$ cat src/rtl/memshare_pkg.sv
// memshare_pkg
//   Shared defaults and types for the memShare request-flag skid pipeline.
//   Modules that are re-parameterised carry their own widths; the typedefs
//   here describe the default configuration used across the memShare slice.
package memshare_pkg;

  localparam int DEF_SHARE_GROUP_SIZE = 5;
  localparam int DEF_GROUP_NUM        = 2;
  localparam int DEF_MAX_SKID_DEPTH   = 3;
  localparam int DEF_SEL_W            = $clog2(DEF_MAX_SKID_DEPTH + 1);

  // Depth select value meaning "use the current beat's flags".
  localparam int NOSKID = 0;

  typedef logic [DEF_SHARE_GROUP_SIZE-1:0] rqst_flag_t;
  typedef logic [DEF_SEL_W-1:0]            skid_sel_t;

endpackage

$ cat src/rtl/memshare_skid_hist.sv
// memshare_skid_hist
//   One share group's flag history plus depth mux.  Keeps the flags of the
//   last MAX_SKID_DEPTH accepted beats and returns either the current flags
//   (depth 0) or the flags of the beat accepted 'depth' beats earlier.
//   Depth selects above MAX_SKID_DEPTH are clamped and raise a sticky error.
// Ports
//   clk_i     clock
//   rst_i     synchronous active-high reset
//   flush_i   synchronous clear of history and error flag
//   accept_i  an input beat is taken this cycle (shifts the history)
//   flags_i   this group's request flags of the current beat
//   depth_i   delay select for the current beat
//   sel_o     selected flags (combinational)
//   err_o     sticky: an out-of-range select was accepted
module memshare_skid_hist
  import memshare_pkg::*;
#(
  parameter int SHARE_GROUP_SIZE = DEF_SHARE_GROUP_SIZE,
  parameter int MAX_SKID_DEPTH   = DEF_MAX_SKID_DEPTH,
  parameter int SEL_W            = $clog2(MAX_SKID_DEPTH + 1)
) (
  input  logic                        clk_i,
  input  logic                        rst_i,
  input  logic                        flush_i,
  input  logic                        accept_i,
  input  logic [SHARE_GROUP_SIZE-1:0] flags_i,
  input  logic [SEL_W-1:0]            depth_i,
  output logic [SHARE_GROUP_SIZE-1:0] sel_o,
  output logic                        err_o
);

  localparam logic [SEL_W-1:0] MAX_SEL = SEL_W'(MAX_SKID_DEPTH);

  logic [SHARE_GROUP_SIZE-1:0] hist_q [MAX_SKID_DEPTH];
  logic [SHARE_GROUP_SIZE-1:0] hist_d [MAX_SKID_DEPTH];
  logic                        err_q, err_d;
  logic                        over;
  logic [SEL_W-1:0]            depth_eff;

  // When MAX_SKID_DEPTH fills the select field exactly, no select can be
  // out of range; avoid building a comparison that is constant.
  if (MAX_SKID_DEPTH < (1 << SEL_W) - 1) begin : g_clamp
    assign over = (depth_i > MAX_SEL);
  end else begin : g_noclamp
    assign over = 1'b0;
  end

  assign depth_eff = over ? MAX_SEL : depth_i;

  always_comb begin
    sel_o = flags_i;
    if (depth_eff != SEL_W'(NOSKID)) begin
      for (int k = 0; k < MAX_SKID_DEPTH; k++) begin
        if (depth_eff == SEL_W'(k + 1)) sel_o = hist_q[k];
      end
    end
  end

  always_comb begin
    hist_d = hist_q;
    err_d  = err_q;
    if (flush_i) begin
      for (int k = 0; k < MAX_SKID_DEPTH; k++) hist_d[k] = '0;
      err_d = 1'b0;
    end else if (accept_i) begin
      hist_d[0] = flags_i;
      for (int k = 1; k < MAX_SKID_DEPTH; k++) hist_d[k] = hist_q[k-1];
      if (over) err_d = 1'b1;
    end
  end

  // History stage: shifts once per accepted beat
  always_ff @(posedge clk_i) begin
    if (rst_i) begin
      for (int k = 0; k < MAX_SKID_DEPTH; k++) hist_q[k] <= '0;
      err_q <= 1'b0;
    end else begin
      hist_q <= hist_d;
      err_q  <= err_d;
    end
  end

  assign err_o = err_q;

endmodule

$ cat src/rtl/memshare_skid_pipe.sv
// memshare_skid_pipe
//   Skid stage between request-flag generation and the RFMU register file.
//   Each share group picks its current flags or a delayed copy, and the
//   combined vector is registered behind a 2-entry valid/ready skid buffer so
//   downstream backpressure never drops a beat.  rqst_ready_o depends only on
//   registered state (and flush_i), never on rfmu_ready_i.
// Ports
//   sys_clk           clock
//   rst               synchronous active-high reset
//   flush_i           clears history, buffers and cfg_err_o; blocks accept
//   rqst_valid_i      input beat valid
//   rqst_ready_o      input beat accepted when valid & ready
//   share_rqstFlag_i  flags, group g at [g*SHARE_GROUP_SIZE +: SHARE_GROUP_SIZE]
//   skid_depth_i      per-group delay select, group g at [g*SEL_W +: SEL_W]
//   share_rqstFlag_o  selected flags to the RFMU
//   rqst_valid_o      output beat valid
//   rfmu_ready_i      downstream ready
//   cfg_err_o         sticky out-of-range depth select indicator
module memshare_skid_pipe
  import memshare_pkg::*;
#(
  parameter int SHARE_GROUP_SIZE = DEF_SHARE_GROUP_SIZE,
  parameter int GROUP_NUM        = DEF_GROUP_NUM,
  parameter int MAX_SKID_DEPTH   = DEF_MAX_SKID_DEPTH,
  parameter int SEL_W            = $clog2(MAX_SKID_DEPTH + 1)
) (
  input  logic                                  sys_clk,
  input  logic                                  rst,
  input  logic                                  flush_i,
  input  logic                                  rqst_valid_i,
  output logic                                  rqst_ready_o,
  input  logic [GROUP_NUM*SHARE_GROUP_SIZE-1:0] share_rqstFlag_i,
  input  logic [GROUP_NUM*SEL_W-1:0]            skid_depth_i,
  output logic [GROUP_NUM*SHARE_GROUP_SIZE-1:0] share_rqstFlag_o,
  output logic                                  rqst_valid_o,
  input  logic                                  rfmu_ready_i,
  output logic                                  cfg_err_o
);

  localparam int FLAG_W = GROUP_NUM * SHARE_GROUP_SIZE;

  logic              accept, pop;
  logic [FLAG_W-1:0] sel_flags;
  logic [GROUP_NUM-1:0] grp_err;

  logic [FLAG_W-1:0] main_data_q, main_data_d;
  logic              main_vld_q,  main_vld_d;
  logic [FLAG_W-1:0] skid_data_q, skid_data_d;
  logic              skid_vld_q,  skid_vld_d;

  assign rqst_ready_o = ~skid_vld_q & ~flush_i;
  assign accept       = rqst_valid_i & rqst_ready_o;
  assign pop          = main_vld_q & rfmu_ready_i;

  // Select stage: per-group history and depth mux
  for (genvar g = 0; g < GROUP_NUM; g++) begin : g_grp
    memshare_skid_hist #(
      .SHARE_GROUP_SIZE (SHARE_GROUP_SIZE),
      .MAX_SKID_DEPTH   (MAX_SKID_DEPTH),
      .SEL_W            (SEL_W)
    ) u_hist (
      .clk_i    (sys_clk),
      .rst_i    (rst),
      .flush_i  (flush_i),
      .accept_i (accept),
      .flags_i  (share_rqstFlag_i[g*SHARE_GROUP_SIZE +: SHARE_GROUP_SIZE]),
      .depth_i  (skid_depth_i[g*SEL_W +: SEL_W]),
      .sel_o    (sel_flags[g*SHARE_GROUP_SIZE +: SHARE_GROUP_SIZE]),
      .err_o    (grp_err[g])
    );
  end

  // Buffer control: the skid entry is only ever filled while main is held,
  // and since ready drops whenever skid is occupied, a skid->main transfer
  // can never coincide with a new accept.
  always_comb begin
    main_data_d = main_data_q;
    main_vld_d  = main_vld_q;
    skid_data_d = skid_data_q;
    skid_vld_d  = skid_vld_q;
    if (flush_i) begin
      main_data_d = '0;
      main_vld_d  = 1'b0;
      skid_data_d = '0;
      skid_vld_d  = 1'b0;
    end else if (!main_vld_q || pop) begin
      if (skid_vld_q) begin
        main_data_d = skid_data_q;
        main_vld_d  = 1'b1;
        skid_vld_d  = 1'b0;
      end else if (accept) begin
        main_data_d = sel_flags;
        main_vld_d  = 1'b1;
      end else begin
        main_vld_d  = 1'b0;
      end
    end else if (accept) begin
      skid_data_d = sel_flags;
      skid_vld_d  = 1'b1;
    end
  end

  // Output stage: main and skid registers
  always_ff @(posedge sys_clk) begin
    if (rst) begin
      main_data_q <= '0;
      main_vld_q  <= 1'b0;
      skid_data_q <= '0;
      skid_vld_q  <= 1'b0;
    end else begin
      main_data_q <= main_data_d;
      main_vld_q  <= main_vld_d;
      skid_data_q <= skid_data_d;
      skid_vld_q  <= skid_vld_d;
    end
  end

  assign share_rqstFlag_o = main_data_q;
  assign rqst_valid_o     = main_vld_q;
  assign cfg_err_o        = |grp_err;

endmodule

$ cat config.mk
export PLATFORM = asap7
export DESIGN_NAME = memshare_skid_pipe
export DESIGN_NICKNAME = d
export VERILOG_FILES = /design/src/rtl/memshare_pkg.sv /design/src/rtl/memshare_skid_hist.sv /design/src/rtl/memshare_skid_pipe.sv
export SDC_FILE = /design/constraint.sdc
export NUM_CORES = 1
export LEC_CHECK = 0
export BUFFER_PORTS_ARGS = -buffer_cell BUFx2_ASAP7_75t_R
export CAP_MARGIN = 15
export CORE_AREA = 2.5 2.5 12.8 13
export CORNER = TC
export DETAILED_ROUTE_END_ITERATION = 8
export DIE_AREA = 0 0 15.3 15.5
export GPL_ROUTABILITY_DRIVEN = 1
export SLEW_MARGIN = 20
export SYNTH_ARGS = -nofsm -noshare
export SYNTH_HDL_FRONTEND = slang
export SYNTH_SLANG_ARGS = --single-unit
$ cat constraint.sdc
# times in ps, capacitances in fF
create_clock -name sys_clk -period 350 [get_ports sys_clk]
set_clock_uncertainty 10 [all_clocks]
set_input_delay 52.5 -clock sys_clk [delete_from_list [all_inputs] [get_ports sys_clk]]
set_output_delay 52.5 -clock sys_clk [all_outputs]
set_load 1 [all_outputs]
==> summary.md, run 1 <==
| Metric | Value |
|---|---|
| Status | `completed` |
| Delay-heaviest family, CP | `flip-flops` |
| CP endpoint kind | `output pin` |
| Share of total power in combinational logic | `0.135` |
| Synth Register Bits | `52` |
| Static Leakage | `approximately 36 nW` |
| Core ar. | `between 100 and 150 µm²` |
| First-pass GRT wire length | `1100 µm` |
| Hold Path Class | `input pin to flop` |
| Final Max Slew Viols | `0` |
| Most common cell after layout, fill and taps aside | `DFFHQNx1` |
| Critical path startpoint category | `flop` |
| Critical path arrival | `216 ps` |
| Hold Vio Cnt, Final | `0` |
| Max Cap Viol | `0` |
| Multi-input logic area | `about 18 µm²` |
| Fmax | `about 3.6 GHz` |
| Synthesized area | `~37 µm²` |
| Ys Warns | `1` |
| Post-synth top area share | `0.408` |
| DR pass1 iterations | `4` |
| M4 routed WL | `~58 µm` |
| Switch Pwr | `around 80 µW` |
| I/O Buffers | `30` |
| Critical path class | `flop to output pin` |
| Seq pwr share | `0.602` |
| Clock transition at the registers of the reported paths | `around 45 ps` |
| Area leader, netlist | `DFFHQNx1` |
| Pwr dens | `between 7000 and 8000 mW/mm²` |
| CTS Hold Bufs | `0` |
| TNS Setup | `0 ps` |
| Clk pwr share | `0.263` |
| Avg Cell Area, Syn | `0.126 µm²` |
| Synthesized Nets | `~320` |
| Die Wd | `15.3 µm` |
| Root buffer cell | `BUFx2` |
| Sw frac | `0.263` |
| Num rows | `38` |
| Starting density of the core | `0.353` |
| Largest cells by area after synthesis | `DFFHQNx1 41%, OA211x2 14%, NAND2x1 9.6%, AO21x1 4.9%, INVx1 4.9%` |
| CP max FO | `8` |
| Grt ovf | `0` |
| Routed M3 length | `~270 µm` |
| R2R Setup Slk | `81 ps` |
| CTS resizes | `0` |
| Clock sink count | `52` |
| Num CTS Buffers | `5` |
| CP required | `approximately 290 ps` |
| Residual DRC | `0` |
| Cells after Synth | `between 200 and 300` |
| Post-CTS Setup Bufs | `0` |
| Fin nets | `about 340` |
| Ratio of cells with drive above 1 in the final layout | `0.387` |
| DRT M2 WL | `approximately 340 µm` |
| H-Tree Depth | `2` |
| Vias in the first global route | `2171` |
| Commonest non-fill, non-tap cells in the layout | `52 x DFFHQNx1, 46 x OA211x2, 42 x INVx1, 41 x NAND2x1, 37 x BUFx2` |
| Detailed Route WL | `694 µm` |
| Tmin final | `279 ps` |
| CTS tree | `done` |
| Later-pin clock latency in the skew report | `around 57 ps` |
| R2R Path Start | `skid_vld_q` |
| Final setup vio count | `0` |
| HP Start | `share_rqstFlag_i[4]` |
| Clock tree buffer depth | `2` |
| Fillers | `538` |
| Die Area | `237 µm²` |
| Critical Path, Cell by Cell | `BUFx3, AND2x2, BUFx2` |
| Die height | `between 15 and 20 µm` |
| Pint | `223 µW` |
| Buf+Inv Stages, Crit Path | `2` |
| Post-DR wirelength/cell | `1.76 µm` |
| VDD IR max | `~0.002 V` |
| Worst setup path start | `skid_vld_q` |
| Area growth from synthesis to layout | `9.14%` |
| Register area share after synthesis | `0.408` |
| Vias per cell | `~6.4` |
| Num ports | `32` |
| Biggest cell delay along the critical path | `80 ps` |
| Placer Congestion | `about 0.49` |
| Total track usage | `0.0349` |
| Largest net degree at the start of global routing | `between 40 and 50` |
| First DRT Iteration DRCs | `a little under 90` |
| Period Utilization, post-route | `0.796` |
| CP max-delay cell | `DFFHQNx1` |
| Seq. cell area | `roughly 15 µm²` |
| Post-detail-place hpwl | `between 400 and 500 µm` |
| Worst slew pin tran | `between 100 and 150 ps` |
| N_diodes | `0` |
| Final core utilization | `0.385` |
| RSZ-0062 raised after global routing | `false` |
| Post-synth cell types | `23` |
| Rel. slew slack | `0.665` |
| Vias after detailed routing | `about 2500` |
| Final ANT Viol Nets | `0` |
## final cells by class
cell class	count	share of cell area
clock buffers	8	0.0155
inverters	43	0.0471
multi-input cells	180	0.446
flip-flops and latches	52	0.374
well taps	76	0.0546
tie cells	1	0.00108
repair buffers	34	0.0625
## Yosys cell counts
library cell and instances:
OA211x2 46, OA21x2 6, BUFx2 10, DFFHQNx1 52, BUFx6f 5, OR2x2 7, BUFx4f 3, OR4x1 10
INVx3 1, BUFx3 2, AO21x2 1, AND2x2 12, OR3x1 9, NAND2x2 1, NOR2x1 8, OAI21x1 8
NAND2x1 41, AND3x1 3, AO221x2 6, OR3x2 1, TIELOx1 1, AO21x1 21, INVx1 42
## through the flow
stage	setup slack [ps]	cells	hold slack, ps	instance area (µm²)	power (mW)
finish	71.3	394	10.1	40.6	0.303
global route	61.5	394	4.82	40.6	0.313
CTS	68.6	394	8.76	40.6	0.305
detailed placement	84.4	386	52.6	39.9	0.232
global placement	85.2	386	52.4	39.9	0.231
floorplan	109	296	50.4	37.2	0.225
## final timing paths
kind                                     end  cells past startpoint
hold / removal    g_grp[0].u_hist.hist_q[14]                      2
setup / recovery                rqst_ready_o                      3
setup reg to reg  g_grp[1].u_hist.hist_q[13]                      5
hold reg to reg               skid_data_q[1]                      2
## flip-flops by register name, indices dropped and copies added (netlist names)
signal / flops
g_grp.u_hist.hist_q: 30
rqst_valid_o: 1
share_rqstFlag_o: 10
skid_data_q: 10
skid_vld_q: 1
## power by group through the flow
stage,Sequential (mW),Combinational [mW],Clock (mW)
detailed placement,0.191,0.0410,0
finish,0.182,0.0409,0.0797
CTS,0.182,0.0412,0.0818
global placement,0.190,0.0408,0
global route,0.183,0.0434,0.0870
floorplan,0.190,0.0347,0
## logic make-up after synthesis
group           share of synthesized area
buf+inv                             0.105
simple gates                        0.222
other cells                       0.00118
flops                               0.408
compound gates                      0.264
## per-layer routing
layer,GRT usage,part of all wire,vias up
M7,0,0,-
M2,0.0931,0.49,1356
M6,0,0,0
M5,0.0133,0.035,0
M4,0.0148,0.084,16
M1,-,-,1043
M3,0.0519,0.39,97
No activity file was read; power rests on OpenSTA's default activity.
==> run 2, diff against run 1 <==
Clock period 350 ps to 260 ps, I/O delays scaled along.
==> summary.md, run 2 (synthesized netlist as in run 1, its figures left out) <==
| Metric | Value |
|---|---|
| Status | `completed` |
| Pint | `305 µW` |
| Placer Congestion | `between 0.4 and 0.5` |
| Critical path startpoint category | `flop` |
| Final Max Slew Viols | `0` |
| Pwr dens | `9880 mW/mm²` |
| Hold Path Class | `input pin to flop` |
| Detailed Route WL | `between 600 and 700 µm` |
| Share of total power in combinational logic | `0.143` |
| CTS tree | `done` |
| Vias after detailed routing | `2570` |
| Die Wd | `about 15 µm` |
| Later-pin clock latency in the skew report | `57 ps` |
| Clock transition at the registers of the reported paths | `48 ps` |
| Period Utilization, post-route | `0.948` |
| Max reg flops | `30` |
| N_diodes | `0` |
| Buf+Inv Stages, Crit Path | `2` |
| Pwr Total | `between 400 and 500 µW` |
| Seq pwr share | `0.591` |
| Post-DR wirelength/cell | `around 1.7 µm` |
| Critical Path, Cell by Cell | `BUFx6f, AND2x2, BUFx2` |
| First-pass GRT wire length | `roughly 1100 µm` |
| Hold Vio Cnt, Final | `0` |
| CP required | `211 ps` |
| Area growth from synthesis to layout | `13.0%` |
| RSZ-0062 raised after global routing | `false` |
| Post-detail-place hpwl | `506 µm` |
| Root buffer cell | `BUFx2` |
| Delay-heaviest family, CP | `flip-flops` |
| Clock tree buffer depth | `2` |
| Largest net degree at the start of global routing | `33` |
| Total track usage | `0.0341` |
| Max Cap Viol | `0` |
| CP endpoint kind | `output pin` |
| Residual DRC | `0` |
| Rel. slew slack | `0.740` |
| Critical path arrival | `between 150 and 200 ps` |
| H-Tree Depth | `2` |
| TNS Setup | `0 ps` |
| Commonest non-fill, non-tap cells in the layout | `52 x DFFHQNx1, 46 x OA211x2, 46 x BUFx2, 42 x INVx1, 41 x NAND2x1` |
| Static Leakage | `37.6 nW` |
| Critical path class | `flop to output pin` |
| Sw frac | `0.264` |
| Vias per cell | `approximately 6.3` |
| Grt ovf | `0` |
| Num ports | `32` |
| Final setup vio count | `0` |
| Most common cell after layout, fill and taps aside | `DFFHQNx1` |
| Clock sink count | `52` |
| Final ANT Viol Nets | `0` |
| Core ar. | `roughly 110 µm²` |
| Num rows | `38` |
| Die Area | `~240 µm²` |
| Post-CTS Setup Bufs | `0` |
| Biggest cell delay along the critical path | `a little under 70 ps` |
| I/O Buffers | `30` |
| Tmin final | `between 200 and 250 ps` |
| Busiest layer in global routing | `M2` |
| Num CTS Buffers | `5` |
| Starting density of the core | `0.353` |
| VDD IR max | `0.00301 V` |
| Switch Pwr | `around 110 µW` |
| DR pass1 iterations | `3` |
| Ratio of cells with drive above 1 in the final layout | `0.414` |
| M2 usage | `0.0880` |
| Reg with most FFs | `g_grp.u_hist.hist_q` |
| Die height | `between 15 and 20 µm` |
| Fmax | `4.06 GHz` |
| Fin nets | `approximately 350` |
| Fin worst setup slack | `13.4 ps` |
| Dpl ws | `between 15 and 20 ps` |
| Vias in the first global route | `approximately 2300` |
| CP max-delay cell | `DFFHQNx1` |
| M4 Use GR | `0.0134` |
| M3 usage | `0.0554` |
| First DRT Iteration DRCs | `92` |
| Clk pwr share | `0.266` |
| Worst slew pin tran | `83.1 ps` |
| CP max FO | `13` |
## run 2: final cells by class
type	count	area [µm²]
clock inverters	1	0.0729
multi-input cells	180	18.1
tie cells	1	0.0437
flip-flops and latches	52	15.2
clock buffers	7	0.598
fillers	538	63.3
inverters	43	1.91
repair buffers	49	3.92
well taps	76	2.22
## run 2: worst min-delay path, delay by kind of cell
family                 cells  cell delay (ps)
buffers and inverters      1               21
AO/OA/AOI/OAI              2               38
## run 2: metrics by stage
| step | instance area, µm² | utilization | std cells | hold WS, ps |
|---|---|---|---|---|
| floorplan | 37.2 | - | 296 | 48.4 |
| global placement | 40.5 | 0.384 | 390 | 52.6 |
| detailed placement | 40.5 | 0.384 | 390 | 52.4 |
| CTS | 41.9 | 0.398 | 409 | 6.72 |
| global route | 42.0 | 0.399 | 409 | 5.60 |
| finish | 42.0 | 0.399 | 409 | 7.53 |
## run 2: metal layers
layer	routed length, µm	up-vias
M7	0	-
M3	281	105
M6	0	0
M4	54	13
M1	-	1073
M5	17	0
M2	331	1379
## run 2: worst paths after layout
check	startpoint	end	slack (ps)	cells past startpoint
worst max-delay path	skid_vld_q	rqst_ready_o	13	3
worst min-delay path	skid_depth_i[0]	share_rqstFlag_o[1]	8	3
worst max register to register	skid_vld_q	share_rqstFlag_o[7]	15	5
worst min register to register	skid_data_q[1]	skid_data_q[1]	51	2
## run 2: power by group through the flow
stage	sequential, mW	combinational [mW]	clock, mW
final	0.245	0.0594	0.110
after global routing	0.246	0.0632	0.119
after CTS	0.245	0.0599	0.113
after detailed placement	0.256	0.0570	0
after global placement	0.256	0.0567	0
after floorplan	0.256	0.0467	0
## run 2: timing repair
| action | 4_1_cts | 5_1_grt |
|---|---|---|
| hold endpoints to repair | 12 | 0 |
| gates resized for setup | 0 | 1 |
| hold buffers | 11 | 0 |
| endpoints found under the setup margin | 0 | 1 |
==> run 3, diff against run 2 <==
Settings changed: GPL_TIMING_DRIVEN set to 0, TNS_END_PERCENT set to 10.
==> summary.md, run 3 (synthesized netlist as in run 1, its figures left out) <==
| Metric | Value |
|---|---|
| I/O Buffers | `28` |
| Largest net degree at the start of global routing | `15` |
| Die Area | `roughly 240 µm²` |
| Max Cap Viol | `0` |
| Fmax | `approximately 4.0 GHz` |
| Final core utilization | `0.412` |
| Clk pwr share | `0.264` |
| Final ANT Viol Nets | `0` |
| Total track usage | `0.0388` |
| Area growth from synthesis to layout | `16.6%` |
| Seq pwr share | `0.583` |
| CP endpoint kind | `output pin` |
| Clock transition at the registers of the reported paths | `43 ps` |
| Later-pin clock latency in the skew report | `between 50 and 60 ps` |
| First DRT Iteration DRCs | `just under 90` |
| Num CTS Buffers | `5` |
| Die height | `between 15 and 20 µm` |
| Vias in the first global route | `2406` |
| Pint | `313 µW` |
| Clock sink count | `52` |
| Worst slew pin tran | `about 73 ps` |
| DR pass1 iterations | `2` |
| Static Leakage | `between 40 and 50 nW` |
| Post-detail-place hpwl | `between 500 and 600 µm` |
| Root buffer cell | `BUFx2` |
| R2R Path Start | `skid_vld_q` |
| Status | `completed` |
| Detailed Route WL | `just under 800 µm` |
| DRT M2 WL | `366 µm` |
| CP max FO | `6` |
| Vias per cell | `approximately 6.3` |
| Fin nets | `363` |
| Hold Path Class | `input pin to flop` |
| Residual DRC | `0` |
| VDD IR max | `~0.003 V` |
| Pwr Total | `between 400 and 500 µW` |
| Commonest non-fill, non-tap cells in the layout | `52 x BUFx2, 51 x DFFHQNx1, 46 x OA211x2, 41 x INVx1, 41 x NAND2x1` |
| Tmin final | `around 250 ps` |
| CP max-delay cell | `DFFHQNx2` |
| Delay-heaviest family, CP | `flip-flops` |
| Pwr dens | `roughly 10000 mW/mm²` |
| Switch Pwr | `approximately 110 µW` |
| Final Max Slew Viols | `0` |
| Period Utilization, post-route | `0.963` |
| Hold WS | `around 8.4 ps` |
| Critical path class | `flop to output pin` |
| Sw frac | `0.257` |
| RSZ-0062 raised after global routing | `false` |
| Starting density of the core | `0.353` |
| Num rows | `38` |
| Ratio of cells with drive above 1 in the final layout | `0.442` |
| Core ar. | `about 110 µm²` |
| Hold Vio Cnt, Final | `0` |
| HP Start | `flush_i` |
| N_diodes | `0` |
| First-pass GRT wire length | `between 1000 and 1500 µm` |
| Final setup vio count | `0` |
| Rel. slew slack | `0.771` |
| Die Wd | `15.3 µm` |
| Max reg flops | `30` |
| Critical path arrival | `roughly 200 ps` |
| Dpl ws | `-2.12 ps` |
| H-Tree Depth | `2` |
| Buf+Inv Stages, Crit Path | `2` |
| Fin worst setup slack | `between 9 and 10 ps` |
| Routed M3 length | `328 µm` |
| Worst setup path start | `skid_vld_q` |
| Post-DR wirelength/cell | `1.84 µm` |
| Grt ovf | `0` |
| Critical Path, Cell by Cell | `BUFx6f, AND2x4, BUFx3` |
| Share of total power in combinational logic | `0.153` |
| M4 routed WL | `55 µm` |
| CP required | `~210 ps` |
| Num ports | `32` |
| Vias after detailed routing | `between 2000 and 3000` |
| Most common cell after layout, fill and taps aside | `BUFx2` |
| Critical path startpoint category | `flop` |
| CTS tree | `done` |
| Biggest cell delay along the critical path | `around 82 ps` |
| Reg with most FFs | `g_grp.u_hist.hist_q` |
| Clock tree buffer depth | `2` |
| Placer Congestion | `around 0.5` |
-- run 3: changes by cell type in the layout (fill, tap and decap cells not counted), sizes merged --
| cell | change |
|---|---|
| BUF | +12 |
| INV | -1 |
-- run 3: worst reg2reg max path: cells and delay by family (launching register included) --
family                 cells  stage delay (ps)
buffers and inverters      1               18
AND/OR/NAND/NOR            1               39
AO/OA/AOI/OAI              3               93
flip-flops                 1               82
-- run 3: metal layers --
layer | track usage | part of all wire | vias to the layer above
M5 | 0.0120 | 0.027 | 0
M4 | 0.0126 | 0.071 | 16
M3 | 0.0661 | 0.42 | 120
M1 | - | - | 1096
M7 | 0 | 0 | -
M6 | 0 | 0 | 0
M2 | 0.0994 | 0.47 | 1406
-- run 3: per-stage QoR --
| step | setup TNS (ps) | cells | instance area, µm² |
|---|---|---|---|
| 6_report | 0 | 420 | 43.3 |
| 5_1_grt | 0 | 420 | 43.3 |
| 2_1_floorplan | 0 | 296 | 37.2 |
| 4_1_cts | 0 | 418 | 43.1 |
| 3_5_place_dp | -12.1 | 400 | 41.4 |
| 3_3_place_gp | -14.3 | 400 | 41.4 |
-- run 3: final timing paths --
check | endpoint | slack (ps) | cells after the start
min reg2reg | skid_data_q[9] | 50 | 2
max reg2reg | share_rqstFlag_o[3] | 10 | 5
min | share_rqstFlag_o[9] | 8 | 4
max | rqst_ready_o | 10 | 3
-- run 3: what timing repair did --
| item | in CTS | in global routing |
|---|---|---|
| hold buffers | 10 | 0 |
| gates resized for setup | 7 | 3 |
| setup buffers | 1 | 2 |
| hold endpoints to repair | 10 | 0 |
| pin swaps | 2 | 0 |
| endpoints found under the setup margin | 12 | 19 |
-- run 3: final cells by class --
type	instances	area (µm²)
Inverter	43	1.92
Buffer	20	2.14
Tie cell	1	0.0437
Fill cell	562	61.9
Timing Repair Buffer	41	3.05
Sequential cell	52	15.2
Multi-Input combinational cell	180	18.2
Tap cell	76	2.22
Clock buffer	7	0.642
-- run 3: power by group through the flow --
stage / registers (mW) / clock network (mW) / logic [mW]
after floorplan: 0.256 / 0 / 0.0467
after global placement: 0.256 / 0 / 0.0613
after detailed placement: 0.256 / 0 / 0.0613
after CTS: 0.245 / 0.113 / 0.0648
after global routing: 0.246 / 0.119 / 0.0684
final: 0.245 / 0.111 / 0.0645
